[src/rtl/uart_tx.sv]
// uart_tx: 8N1 serial transmitter with a small byte FIFO in front.
// Bytes written through the valid/ready port are queued and shifted out
// LSB first with one start and one stop bit. Frames queued back to back
// leave the line with no idle gap between a stop bit and the next start bit.
module uart_tx #(
  parameter int CLKS_PER_BIT = 52,
  parameter int FIFO_DEPTH   = 4
) (
  input  logic                          clk,
  input  logic                          rst,
  input  logic [7:0]                    data_in,
  input  logic                          in_valid,
  output logic                          in_ready,
  output logic                          tx,
  output logic                          busy,
  output logic [$clog2(FIFO_DEPTH):0]   fifo_count
);

  localparam int PW = $clog2(FIFO_DEPTH);
  localparam int CW = PW + 1;
  localparam int TW = (CLKS_PER_BIT > 1) ? $clog2(CLKS_PER_BIT) : 1;
  localparam logic [TW-1:0] TIMER_LAST = TW'(CLKS_PER_BIT - 1);
  localparam logic [CW-1:0] COUNT_FULL = CW'(FIFO_DEPTH);

  typedef enum logic [1:0] {IDLE, START, DATA, STOP} state_t;

  logic [7:0]    fifoMem [FIFO_DEPTH];
  logic [PW-1:0] wrPtr_q, rdPtr_q;
  logic [CW-1:0] count_q, count_d;
  logic          push, pop;

  state_t        state_q, state_d;
  logic [TW-1:0] bitTimer_q, bitTimer_d;
  logic [2:0]    bitIdx_q, bitIdx_d;
  logic [7:0]    shift_q, shift_d;
  logic          tx_q, tx_d;
  logic          lastTick;
  logic [7:0]    fifoHead;

  // Readiness depends only on the registered count, so a pop on the same
  // edge can never open room for a write while the FIFO is full.
  assign in_ready   = (count_q != COUNT_FULL);
  assign push       = in_valid && in_ready;
  assign fifo_count = count_q;
  assign tx         = tx_q;
  assign busy       = (state_q != IDLE);
  assign lastTick   = (bitTimer_q == TIMER_LAST);
  assign fifoHead   = fifoMem[rdPtr_q];

  // FIFO storage; stale entries are harmless because reset clears the pointers.
  always_ff @(posedge clk) begin
    if (push) begin
      fifoMem[wrPtr_q] <= data_in;
    end
  end

  // Occupancy follows push and pop together, so a simultaneous pair leaves it unchanged.
  always_comb begin
    count_d = count_q;
    if (push && !pop) begin
      count_d = count_q + CW'(1);
    end else if (pop && !push) begin
      count_d = count_q - CW'(1);
    end
  end

  // FIFO pointers and count; power-of-two depth lets the pointers wrap naturally.
  always_ff @(posedge clk or posedge rst) begin
    if (rst) begin
      wrPtr_q <= '0;
      rdPtr_q <= '0;
      count_q <= '0;
    end else begin
      if (push) wrPtr_q <= wrPtr_q + PW'(1);
      if (pop)  rdPtr_q <= rdPtr_q + PW'(1);
      count_q <= count_d;
    end
  end

  // Frame sequencing: the line value for the next bit period is decided on
  // the edge that ends the current one, so tx stays a clean register output.
  always_comb begin
    state_d    = state_q;
    bitTimer_d = bitTimer_q;
    bitIdx_d   = bitIdx_q;
    shift_d    = shift_q;
    tx_d       = tx_q;
    pop        = 1'b0;
    case (state_q)
      IDLE: begin
        tx_d       = 1'b1;
        bitTimer_d = '0;
        bitIdx_d   = '0;
        if (count_q != '0) begin
          pop     = 1'b1;
          shift_d = fifoHead;
          tx_d    = 1'b0;
          state_d = START;
        end
      end
      START: begin
        if (lastTick) begin
          bitTimer_d = '0;
          bitIdx_d   = '0;
          tx_d       = shift_q[0];
          shift_d    = {1'b0, shift_q[7:1]};
          state_d    = DATA;
        end else begin
          bitTimer_d = bitTimer_q + TW'(1);
        end
      end
      DATA: begin
        if (lastTick) begin
          bitTimer_d = '0;
          if (bitIdx_q == 3'd7) begin
            tx_d    = 1'b1;
            state_d = STOP;
          end else begin
            bitIdx_d = bitIdx_q + 3'd1;
            tx_d     = shift_q[0];
            shift_d  = {1'b0, shift_q[7:1]};
          end
        end else begin
          bitTimer_d = bitTimer_q + TW'(1);
        end
      end
      STOP: begin
        if (lastTick) begin
          bitTimer_d = '0;
          bitIdx_d   = '0;
          if (count_q != '0) begin
            pop     = 1'b1;
            shift_d = fifoHead;
            tx_d    = 1'b0;
            state_d = START;
          end else begin
            tx_d    = 1'b1;
            state_d = IDLE;
          end
        end else begin
          bitTimer_d = bitTimer_q + TW'(1);
        end
      end
      default: begin
        tx_d    = 1'b1;
        state_d = IDLE;
      end
    endcase
  end

  // Transmitter state register; reset drops any frame in flight and idles the line.
  always_ff @(posedge clk or posedge rst) begin
    if (rst) begin
      state_q    <= IDLE;
      bitTimer_q <= '0;
      bitIdx_q   <= '0;
      shift_q    <= '0;
      tx_q       <= 1'b1;
    end else begin
      state_q    <= state_d;
      bitTimer_q <= bitTimer_d;
      bitIdx_q   <= bitIdx_d;
      shift_q    <= shift_d;
      tx_q       <= tx_d;
    end
  end

endmodule
[config.mk]
export PLATFORM = ihp-sg13g2
export DESIGN_NAME = uart_tx
export DESIGN_NICKNAME = d
export VERILOG_FILES = /design/src/rtl/uart_tx.sv
export SDC_FILE = /design/constraint.sdc
export NUM_CORES = 1
export LEC_CHECK = 0
export ABC_AREA = 1
export BUFFER_PORTS_ARGS = -buffer_cell sg13g2_buf_4
export CORE_MARGIN = 30
export CORE_UTILIZATION = 35
export DETAILED_ROUTE_END_ITERATION = 12
export PLACE_DENSITY = 0.48
export SETUP_SLACK_MARGIN = 0.02
export SYNTH_ARGS = -nofsm -noshare
export SYNTH_HDL_FRONTEND = slang
export SYNTH_SLANG_ARGS = --single-unit
[constraint.sdc]
create_clock -name clk -period 2.3 [get_ports clk]
set_input_delay 0.345 -clock clk [delete_from_list [all_inputs] [get_ports clk]]
set_output_delay 0.345 -clock clk [all_outputs]
set_load 0.05 [all_outputs]
# [Word-level counts from Yosys, hierarchy flattened]
# Memory sizes are Yosys's and may differ from the RTL's.
# Index checks and enable logic that the tools add are counted.
[op_classes] eq_ne=13 n_reduce_logical=15 mux=32 addsub=6
[op_table] cell="2-to-1 mux 8 bit" n=5
[op_table] cell="one-hot mux 8 bit (4 select lines)" n=1
[op_table] cell="2-to-1 mux 3 bit" n=5
[op_table] cell="inequality test 2 bit, second input constant" n=6
[op_table] cell="one-hot mux 6 bit (2 select lines)" n=1
[op_table] cell="2-to-1 mux 1 bit" n=10
[op_table] cell="2-to-1 mux 2 bit" n=5
[op_table] cell="one-hot mux 3 bit (3 select lines)" n=1
[op_table] cell="one-hot mux 2 bit (4 select lines)" n=1
[op_table] cell="adder 3 x 1 -> 3 bit, second input constant" n=2
[op_table] cell="adder 6 x 1 -> 6 bit, second input constant" n=1
[op_table] cell="equality test 6 bit, second input constant" n=1
[op_table] cell="2-to-1 mux 6 bit" n=1
[op_table] cell="AND reduction 3 bit" n=2
[op_table] cell="AND reduction 5 bit" n=1
[op_table] cell="adder 2 x 1 -> 2 bit, second input constant" n=2
[op_table] cell="equality test 2 bit, second input constant" n=2
[op_table] cell="one-hot mux 1 bit (4 select lines)" n=1
[op_table] cell="AND reduction 4 bit" n=1
[op_table] cell="nonzero test 2 bit" n=2
[op_table] cell="equality test 3 bit, second input constant" n=1
[op_table] cell="logical AND 1 bit" n=3
[op_table] cell="inequality test 3 bit, second input constant" n=1
[op_table] cell="nonzero test 3 bit" n=1
[op_table] cell="other kinds (8)" n=9
[totals] ff_bits=27 output_inout_bits=6 ramBits=32 n_memories=1
[mem_list] memory="fifoMem" depth=4 word_bits=8 rd=1 rd_ports_with_merged_regs=0 write_ports=1 line_no="27" source="logic [7:0] fifoMem [FIFO_DEPTH];"

# [Longest topological paths before layout]
# Gate-level depths: netlist of run 1.
[logic_depth] ltp_word=7 ltp_mapped=10

# [Worst setup path after synthesis of run 1]
# No wires, ideal clock.
[synth_path] kind="reg2reg" start="register count_q[0] (netlist: fifo_count[0])" end="memory fifoMem[0][6]" arrival_time_ns=1.212 slack_ns=0.962 synth_period_minus_slack_ns=1.338 path_stages_with_launch=10 n_path_buf=2 cell_sequence="dfrbpq_1 nor2_2 nand2_1 nand2_2 inv_2 nand3_1 buf_2 buf_8 nand2_1 o21ai_1"
[synth_between] elab_chain_len=4
[synth_lines] item="start: declaration" line_no="29" source="logic [CW-1:0] count_q, count_d;"
[synth_lines] item="start signal: assignment" line_no="76" source="count_q <= count_d;"
[synth_lines] item="inequality test 3 bit" line_no="42" source="assign in_ready = (count_q != COUNT_FULL);"
[synth_lines] item="via in_ready" line_no="13" source="output logic in_ready,"
[synth_lines] item="logical AND 1 bit" line_no="43" source="assign push = in_valid && in_ready;"
[synth_lines] item="2-to-1 mux 1 bit" line_no="52" source="if (push) begin"
[synth_lines] item="2-to-1 mux 1 bit (not written as such)" line_no="53" source="fifoMem[wrPtr_q] <= data_in;"
[synth_lines] item="end: declaration" line_no="27"
# The timed path passes the listed nets, and every way through them passes these cells.

# [Final worst setup path of run 1]
[layout_path] start="register state_q[0]" end="register tx_q (netlist: tx)"
[layout_between] elab_chain_len=3 elab_cells_between_ends=9 cone_classes="eq/ne: 6; mux: 1; reduce/logical: 2"
[layout_lines] item="start: declaration" line_no="32" source="state_t state_q, state_d;"
[layout_lines] item="start signal: assignment" line_no="160" source="state_q <= state_d;"
[layout_lines] item="equality test 2 x 1 -> 1 bit / equality test 2 bit (equally long branches)" line_no="89" source="case (state_q)"
[layout_lines] item="inequality test 2 bit (no source line)"
[layout_lines] item="AND reduction 3 bit (no source line)"
[layout_lines] item="end signal: assignment" line_no="164" source="tx_q <= tx_d;"
[layout_lines] item="end: declaration" line_no="36" source="logic tx_q, tx_d;"
# Parallel ways exist; a longest one is shown, timed or not.
# A chain may end at the register's enable or synchronous reset.

==> results of run 1 <==
==> power groups by stage <==
stage	Combinational, mW	Clock [mW]	Sequential (mW)
3_5_place_dp	0.506	0	1.92
5_1_grt	0.569	0.909	1.93
2_1_floorplan	0.360	0	1.93
6_report	0.500	0.837	1.90
3_3_place_gp	0.505	0	1.92
4_1_cts	0.508	0.860	1.91
==> routing by layer <==
metal   vias up  track usage  share of wire
Metal1     1218            -              -
Metal2      944       0.0897           0.54
Metal3       15       0.0605           0.44
Metal4        0            0          0.013
Metal5        -            0              0
==> tightest hold or removal path, cell delays in order <==
cell	delay (ps)
buf_4	60
nand2_2	60
xnor2_1	70
==> cells by family (layout without fill, tap and decap cells) <==
logic type / after synthesis / count (layout) / share of synthesized area
flip-flops: 59 / 59 / 0.561
AND/OR/NAND/NOR: 105 / 105 / 0.168
XOR/XNOR: 7 / 7 / 0.0197
other: 1 / 32 / 0.00141
buffers and inverters: 63 / 111 / 0.0866
AO/OA/AOI/OAI: 90 / 90 / 0.160
multiplexers: 1 / 1 / 0.00352
==> worst paths after layout <==
check                                end  slack (ps)          start
hold / removal                wrPtr_q[0]         230       in_valid
setup reg to reg                      tx        1020     state_q[0]
min in group asynchronous  fifo_count[0]         370            rst
hold reg to reg            bitTimer_q[0]         280  bitTimer_q[0]
setup / recovery                      tx        1020     state_q[0]
max in group asynchronous  bitTimer_q[2]        1390            rst
==> flip-flops by register name, indices dropped and copies added, names as in the netlist <==
name / cells
fifo_count: 3
rdPtr_q: 2
bitIdx_q: 3
bitTimer_q: 6
state_q: 2
fifoMem: 32
tx: 1
shift_q: 8
wrPtr_q: 2
==> cells in the final DEF, fill, tap and decap left out <==
| cell | netlist | routed |
|---|---|---|
| buf_4 | 3 | 17 |
| o21ai_1 | 69 | 69 |
| nand4_1 | 1 | 1 |
| inv_1 | 49 | 54 |
| nand2_2 | 10 | 10 |
| nor2_1 | 15 | 15 |
| nor3_2 | 1 | 1 |
| nor3_1 | 7 | 7 |
| a22oi_1 | 1 | 1 |
| mux2_1 | 1 | 1 |
| xor2_1 | 1 | 1 |
| inv_4 | 1 | 1 |
| nand3_1 | 10 | 10 |
| buf_1 | 3 | 21 |
| a21oi_2 | 1 | 1 |
| buf_8 | 3 | 16 |
| xnor2_1 | 6 | 6 |
| nor2b_1 | 1 | 1 |
| inv_2 | 2 | 2 |
| tiehi | 1 | 32 |
| nor2_2 | 5 | 5 |
| nand2b_1 | 3 | 3 |
| a21oi_1 | 19 | 19 |
| nand2_1 | 52 | 52 |
| dfrbpq_1 | 59 | 59 |
==> cell type report <==
class | instances | share of cell area
clock buffers | 17 | 0.0650
clock inverters | 5 | 0.00451
inverters | 52 | 0.0485
multi-input cells | 203 | 0.300
flip-flops and latches | 59 | 0.479
tie cells | 32 | 0.0385
repair buffers | 37 | 0.0638
==> impl_results.md, run 1 <==
- Gr usage total: 0.0368
- Vias in the first global route: around 2200
- Syn_area_per_cell: between 15 and 20 sq um
- PD cells: 538 nW/um^2
- WP data arrival: 1480 ps
- Max-fanout violation count: 1
- Post-synth top area share: 0.561
- WL/cell: roughly 21 um
- Mapped Cells: ~330
- Worst-case clock buffer depth: 2
- Max Cap Viol: 0
- Multi-input gate area: 1810 sq um
- Data required time of the worst path: between 2000 and 3000 ps
- Io pins: 17
- Placed Area: 5610 sq um
- Metal3 Routed Length: roughly 3.7 mm
- Cell depth of the worst setup path: 8
- Peak supply drop: 0.00433 V
- Synth warn: 1
- Synth cell count leaders: o21ai_1 (69), dfrbpq_1 (59), nand2_1 (52)
- Worst hold path class: input pin to register
- Post-Syn Area: 5150 sq um
- Failing checks: max-fanout violations
- Gate power share: 0.154
- Clk pwr share: 0.258
- Slowest CP cell: dfrbpq_1
- Hold depth: 3
- PortBufs: 16
- CP Capture Type: register
- Inst Count DP: about 380
- Pwr Total: 3.24 mW
- RD Place Congestion: 0.476
- Die Ht: 181 um
- Path depth of the worst reg2reg path: 8
- Htree depth: 4
- Unrepaired setup endpoints after global routing: no
- First-pass GRT wire length: 13.6 mm
- Post_cts resized: 0
- Layout cell share with drive strength beyond 1: 0.131
- Filler Cells Inserted: 950
- Post-DP HPWL: 6.31 mm
- Pre-CTS setup slack: 1000 ps
- Post-route cell area: 6030 sq um
- DRT antenna net count: 0
- Post-CTS setup buffer count: 0
- CTS tree: done
- Top Family by Delay on Critical Path: buffers and inverters
- Most common cell in the synthesized netlist: o21ai_1
- Internal Pwr Total: approximately 2.5 mW
- Tap Cells: 0
- Top cell type by total area after synthesis: dfrbpq_1
- Final setup fails: 0
- Post-route setup slack: 1020 ps
- Synth-to-Final Area Change: 17.0%
- Nets: 413
- Antenna violations before repair: 0
- Seq/Total Area, Yosys: 0.561
- Metal2 WL: ~4.5 mm
- Sw power: 726 uW
- Peak Freq: 779 MHz
- Flop pwr share: 0.587
- Setup_tns: 0 ps
- CTS Hold Bufs: 0
- Leakage power: between 500 and 600 nW
- Iter 0 DRT Violations: 84
- Synth cell types: 26
- Clock Latency Late Sink: between 300 and 400 ps
- Placeable Area: 14600 sq um
- CTS Root Cell: buf_4
- Core Util, Final: 0.412
- Worst Path Buf+Inv: 3
- Clock skew: 4.31 ps
- Hold WS: around 230 ps
- Post-Route WL: 8.34 mm
- Largest net degree at the start of global routing: 17
- Metal4 wire len: 110 um
- Final hold vios: 0
- Starting density of the core: 0.352
- Fin crit share: 0.558
- Worst Tran Pin Value: 225 ps
- Global route overflow: 0
- Crit path kind: register to register
- TritonCTS Buffers: 17
- DRC: 0
- Worst rel slew slack: 0.910
- Number of detailed-route iterations in the first pass: 4
- Vias: 2177
- Via density: 5.38
- Pins Over Slew Limit: 0
- # rows: 32
- Reg area: 2890 sq um
- Final Non-Filler Cells: 405
- Clock Pin Slew Worst Setup and Hold Paths: 30 ps
- Ant. Diodes: 0
- #FFs+latches synth: 59
- Worst path max stage delay: 230 ps
- Status: complete, but fails checks
- Worst-path cell chain: nor2_2, nor2_1, inv_2, a21oi_2, buf_1, buf_1, o21ai_1, o21ai_1
- Main flop type after synthesis: dfrbpq_1
- Die footprint: 32900 sq um
- Die width: 181 um
- CP startpoint kind: register
- Crit-path max FO: 8
- Fin crit period: between 1000 and 1500 ps
- Area contributors post-synth: dfrbpq_1 (56%), o21ai_1 (12%), nand2_1 (7.3%), inv_1 (5.2%), a21oi_1 (3.3%)
- Clk sinks: 59
- Sw frac: 0.224
Power figures use the tool's default switching activity.
==> run 2, diff against run 1 <==
==> constraint.sdc (replaced) <==
create_clock -name clk -period 1.3 [get_ports clk]
set_input_delay 0.195 -clock clk [delete_from_list [all_inputs] [get_ports clk]]
set_output_delay 0.195 -clock clk [all_outputs]
set_load 0.05 [all_outputs]
==> impl_results.md, run 2 (synthesized netlist as in run 1, its figures left out) <==
- Status: complete, but fails checks
- Failing checks: max-fanout violations
- Io pins: 17 (unchanged)
- Max-fanout violation count: 1 (unchanged)
- Vias: 2222 (+2.1%)
- Post-CTS setup buffer count: 0 (unchanged)
- Nets: 423 (+2.4%)
- Pwr Total: 5.76 mW (+78%)
- DRC: 0 (unchanged)
- First-pass GRT wire length: 13.7 mm (+0.85%)
- Placeable Area: 14600 sq um (unchanged)
- CTS Hold Bufs: 0 (unchanged)
- Peak Freq: 901 MHz (+16%)
- Worst-case clock buffer depth: 2 (unchanged)
- Starting density of the core: 0.352 (unchanged)
- Number of detailed-route iterations in the first pass: 4 (unchanged)
- Clock Latency Late Sink: 340 ps (about the same)
- Die Ht: 181 um (unchanged)
- Largest register FFs: 32 (unchanged)
- Crit path kind: register to register
- Hold WS: 81.6 ps (-150 ps)
- Clock skew: 12.0 ps (+7.66 ps)
- PortBufs: 16 (unchanged)
- Pins Over Slew Limit: 0 (unchanged)
- Gr usage total: 0.0368 (+0.0000586)
- Peak supply drop: 0.0146 V (+240%)
- Die width: 181 um (unchanged)
- Largest regs: fifoMem: 32 flops, shift_q: 8 flops, bitTimer_q: 6 flops
- Core Util, Final: 0.422 (+0.00992)
- Worst rel slew slack: 0.920 (+0.00956)
- Most common cell after layout, fill and taps aside: o21ai_1
- Via density: 5.35 (-0.39%)
- Tap Cells: 0 (unchanged)
- Filler Cells Inserted: 913 (-3.9%)
- Top reg by flops: fifoMem
- Setup_tns: 0 ps (unchanged)
- Largest net degree at the start of global routing: 17 (unchanged)
- TritonCTS Buffers: 17 (unchanged)
- DRT antenna net count: 0 (unchanged)
- Global route overflow: 0 (unchanged)
- Die footprint: 32900 sq um (unchanged)
- Clk sinks: 59 (unchanged)
- RD Place Congestion: 0.473 (-0.67%)
- CP Capture Type: register
- Crit-path max FO: 8 (unchanged)
- Placed Area: 5730 sq um (+2.1%)
- Worst Tran Pin Value: 201 ps (-24.0 ps)
- Worst hold path class: input pin to register
- Fin crit share: 0.854 (+0.296)
- Vias in the first global route: 2304 (+4.3%)
- Post-route cell area: 6170 sq um (+2.4%)
- CTS Root Cell: buf_4
- Data required time of the worst path: 1500 ps (-1000 ps)
- Max Cap Viol: 0 (unchanged)
- # rows: 32 (unchanged)
- WP data arrival: 1310 ps (-170 ps)
- Antenna violations before repair: 0 (unchanged)
- WL/cell: 20.5 um (-0.49%)
- Fin crit period: 1110 ps (-174 ps)
- Post_cts resized: 0 (unchanged)
- Clock Pin Slew Worst Setup and Hold Paths: 30 ps (about the same)
- Final setup fails: 0 (unchanged)
- Iter 0 DRT Violations: 68 (-19%)
- Most frequent cells in the layout: o21ai_1 (69), dfrbpq_1 (59), inv_1 (54), nand2_1 (51), tiehi (32)
- CP startpoint kind: register
- Final hold vios: 0 (unchanged)
- Layout cell share with drive strength beyond 1: 0.149 (+0.0185)
- Post-DP HPWL: 6.42 mm (+1.9%)
- Htree depth: 4 (unchanged)
- Synth-to-Final Area Change: 19.8%
- Ant. Diodes: 0 (unchanged)
- Unrepaired setup endpoints after global routing: no
- CTS tree: done
- Leakage power: 558 nW (-0.14%)
- Post-Route WL: 8.51 mm (+2.0%)
- PD cells: 934 nW/um^2 (+74%)
[run 2: changes by cell type in the layout (fill, tap and decap cells not counted), sizes merged]
cell / change
buf: +10
[run 2: cell type report]
class / instances / area (sq um) / share of cell area
multi-input cells: 203 / 1810 / 0.294
repair buffers: 47 / 526 / 0.0852
tie cells: 32 / 232 / 0.0376
flip-flops and latches: 59 / 2890 / 0.468
clock inverters: 5 / 27.2 / 0.00441
inverters: 52 / 292 / 0.0473
clock buffers: 17 / 392 / 0.0635
[run 2: path summary, 6_finish.rpt]
kind	cells past startpoint	end	from	slack, ps
max	7	shift_q[4]	state_q[0]	190
min	3	wrPtr_q[0]	in_valid	80
max reg2reg	7	shift_q[4]	state_q[0]	190
min reg2reg	1	bitTimer_q[0]	bitTimer_q[0]	280
max in group asynchronous	3	bitIdx_q[1]	rst	830
min in group asynchronous	2	bitTimer_q[1]	rst	220
[run 2: worst max-delay path: stages (launching register included)]
cell and delay [ps]:
dfrbpq_1 220, nor2_2 100, nor2_1 130, inv_2 100, a21oi_2 190, buf_1 140, nand2_1 60, o21ai_1 40
[run 2: stage by stage]
stage / setup WS, ps / cells
6_report: 190 / 415
5_1_grt: 57.3 / 415
4_1_cts: 57.9 / 412
3_5_place_dp: 74.2 / 390
3_3_place_gp: 94.6 / 390
2_1_floorplan: 71.6 / 357
[run 2: per-layer routing]
| metal | vias to the layer above | wire [um] | GRT usage |
|---|---|---|---|
| Metal5 | - | 0 | 0 |
| Metal4 | 0 | 73 | 0 |
| Metal2 | 976 | 4540 | 0.0874 |
| Metal3 | 10 | 3900 | 0.0624 |
| Metal1 | 1236 | - | - |
[run 2: power by group]
part / total, mW / switching (mW) / internal (mW)
sequential: 3.37 / 0.200 / 3.17
clock: 1.47 / 0.537 / 0.937
combinational: 0.921 / 0.548 / 0.374
==> run 3, diff against run 2 <==
--- a/config.mk
+++ b/config.mk
@@ -6,11 +6,12 @@
 export NUM_CORES = 1
 export LEC_CHECK = 0
 export ABC_AREA = 1
-export BUFFER_PORTS_ARGS = -buffer_cell sg13g2_buf_4
+export BUFFER_PORTS_ARGS = -buffer_cell sg13g2_buf_1
 export CORE_MARGIN = 30
-export CORE_UTILIZATION = 35
+export CORE_UTILIZATION = 59
+export CTS_CLUSTER_SIZE = 7
 export DETAILED_ROUTE_END_ITERATION = 12
-export PLACE_DENSITY = 0.48
+export PLACE_DENSITY = 0.77
 export SETUP_SLACK_MARGIN = 0.02
 export SYNTH_ARGS = -nofsm -noshare
 export SYNTH_HDL_FRONTEND = slang
==> impl_results.md, run 3 (synthesized netlist as in run 1, its figures left out) <==
- Crit path kind: register to register
- Clock Pin Slew Worst Setup and Hold Paths: 30 ps (about the same)
- Peak Freq: 853 MHz (-5.3%)
- Crit path top cell by count: o21ai_1
- Antenna violations before repair: 0 (unchanged)
- WP data arrival: 1370 ps (+60 ps)
- Most common cell after layout, fill and taps aside: o21ai_1
- Crit path from: state_q[0]
- Io pins: 17 (unchanged)
- Top reg by flops: fifoMem
- Die Ht: 153 um (-15%)
- Leakage power: 188 nW (-66%)
- Worst-path cell chain: nor2_2, nor2_1, inv_2, buf_1, nand3_1, o21ai_1, nand2_1, o21ai_1
- Pins Over Slew Limit: 0 (unchanged)
- Tap Cells: 0 (unchanged)
- Status: complete, but fails checks
- Via density: 5.56 (+3.8%)
- Post-Route WL: 7.75 mm (-8.8%)
- Die footprint: 23600 sq um (-28%)
- DRC: 0 (unchanged)
- CTS Hold Bufs: 0 (unchanged)
- Slowest CP cell: dfrbpq_1
- Peak supply drop: 0.00893 V (-39%)
- Global route overflow: 0 (unchanged)
- CTS Root Cell: buf_4
- TritonCTS Buffers: 17 (unchanged)
- Fin crit share: 0.902 (+0.0480)
- Starting density of the core: 0.610 (+0.258)
- Die width: 153 um (-15%)
- Number of detailed-route iterations in the first pass: 4 (unchanged)
- CP startpoint kind: register
- Post-DP HPWL: 5.86 mm (-8.8%)
- Nets: 418 (-1.2%)
- Placeable Area: 8450 sq um (-42%)
- Most frequent cells in the layout: o21ai_1 (69), dfrbpq_1 (59), inv_1 (54), nand2_1 (51), buf_1 (38)
- PortBufs: 16 (unchanged)
- Worst hold path class: input pin to register
- Failing checks: max-fanout violations
- Reg-to-reg startpoint: state_q[0]
- Fin crit period: 1170 ps (+62.4 ps)
- Unrepaired setup endpoints after global routing: no
- Post_cts resized: 0 (unchanged)
- Largest regs: fifoMem: 32 flops, shift_q: 8 flops, bitTimer_q: 6 flops
- Final hold vios: 0 (unchanged)
- Core Util, Final: 0.706 (+0.284)
- Crit-path max FO: 7 (-1)
- Final setup fails: 0 (unchanged)
- Largest register FFs: 32 (unchanged)
- R2r endpoint: shift_q[5]
- Data required time of the worst path: 1490 ps (about the same)
- Setup_tns: 0 ps (unchanged)
- Iter 0 DRT Violations: 133 (+96%)
- Clock Latency Late Sink: 330 ps (about the same)
- End of the critical path: shift_q[5]
- Vias: 2279 (+2.6%)
- Worst Tran Pin Value: 236 ps (+35.5 ps)
- Largest net degree at the start of global routing: 17 (unchanged)
- RD Place Congestion: 0.479 (+1.4%)
- Worst Path Buf+Inv: 2 (unchanged)
- # rows: 24 (-25%)
- Filler Cells Inserted: 408 (-55%)
- Layout cell share with drive strength beyond 1: 0.102 (-0.0470)
- Vias in the first global route: 2274 (-1.3%)
- Max Cap Viol: 0 (unchanged)
- Post-CTS setup buffer count: 0 (unchanged)
- Worst rel slew slack: 0.906 (-0.0142)
- WL/cell: 18.9 um (-7.7%)
- Worst-case clock buffer depth: 2 (unchanged)
- CP Capture Type: register
- Worst R2R Setup Slack: 130 ps (-60 ps)
- Hold WS: 92.6 ps (+10.9 ps)
- Gr usage total: 0.0482 (+0.0113)
- Worst path max stage delay: 210 ps (about the same)
- Cell depth of the worst setup path: 8 (+1)
- Clock skew: 5.92 ps (-6.05 ps)
- DRT antenna net count: 0 (unchanged)
- Clk sinks: 59 (unchanged)
- Path depth of the worst reg2reg path: 8 (+1)
- First-pass GRT wire length: 12.9 mm (-5.7%)
- Synth-to-Final Area Change: 15.7%
- PD cells: 955 nW/um^2 (+2.3%)
- Max-fanout violation count: 1 (unchanged)
- Ant. Diodes: 0 (unchanged)
- Top Family by Delay on Critical Path: simple AND/OR/NAND/NOR gates
- CTS tree: done
- Htree depth: 4 (unchanged)
run 3: cell types whose count changed in the layout (fill, tap and decap cells not counted), sizes merged:
cell / previous run / this run
buf: 64 / 59
run 3: stage by stage:
| stage | cell area [sq um] | total power [mW] | setup slack (ps) | std cells |
|---|---|---|---|---|
| floorplan | 5380 | 4.05 | 71.6 | 357 |
| detailed placement | 5550 | 4.28 | 143 | 388 |
| CTS | 5970 | 5.73 | 124 | 410 |
| global route | 5970 | 5.97 | 32.2 | 410 |
| global placement | 5550 | 4.23 | 193 | 388 |
| finish | 5970 | 5.70 | 128 | 410 |
run 3: how the worst min path moves through the flow:
| stage | to | from | cells after the start | slack (ps) |
|---|---|---|---|---|
| after detailed placement | bitTimer_q[0] | bitTimer_q[0] | 1 | 280 |
| after floorplan | bitTimer_q[0] | bitTimer_q[0] | 1 | 260 |
| after global placement | bitTimer_q[0] | bitTimer_q[0] | 1 | 270 |
| after CTS | fifoMem[2][3] | data_in[3] | 3 | 80 |
| after global routing | wrPtr_q[0] | in_valid | 3 | 70 |
| final | fifoMem[0][2] | data_in[2] | 3 | 90 |
run 3: report_power, final:
part | internal (mW) | switching (mW)
clock network | 0.936 | 0.514
registers | 3.17 | 0.208
logic | 0.318 | 0.555
run 3: final cells by class:
cell class,count,area (sq um),share of cell area
clock buffer,17,392,0.0657
inverter,52,292,0.0490
sequential,59,2890,0.484
clock inverter,5,27.2,0.00456
multi-input combinational,203,1810,0.304
timing repair buffer,42,318,0.0532
tie,32,232,0.0389
run 3: per-layer routing:
| metal | wire length [um] | GRT usage | vias to the layer above | part of all wire |
|---|---|---|---|---|
| Metal2 | 4180 | 0.122 | 1002 | 0.54 |
| Metal4 | 190 | 0 | 4 | 0.025 |
| Metal1 | - | - | 1229 | - |
| Metal3 | 3370 | 0.0758 | 44 | 0.44 |
| Metal5 | 12 | 0 | - | 0.0015 |
run 3: worst min-delay path, cell delays in order:
cell and delay, ps:
buf_1 50, inv_1 70, o21ai_1 70
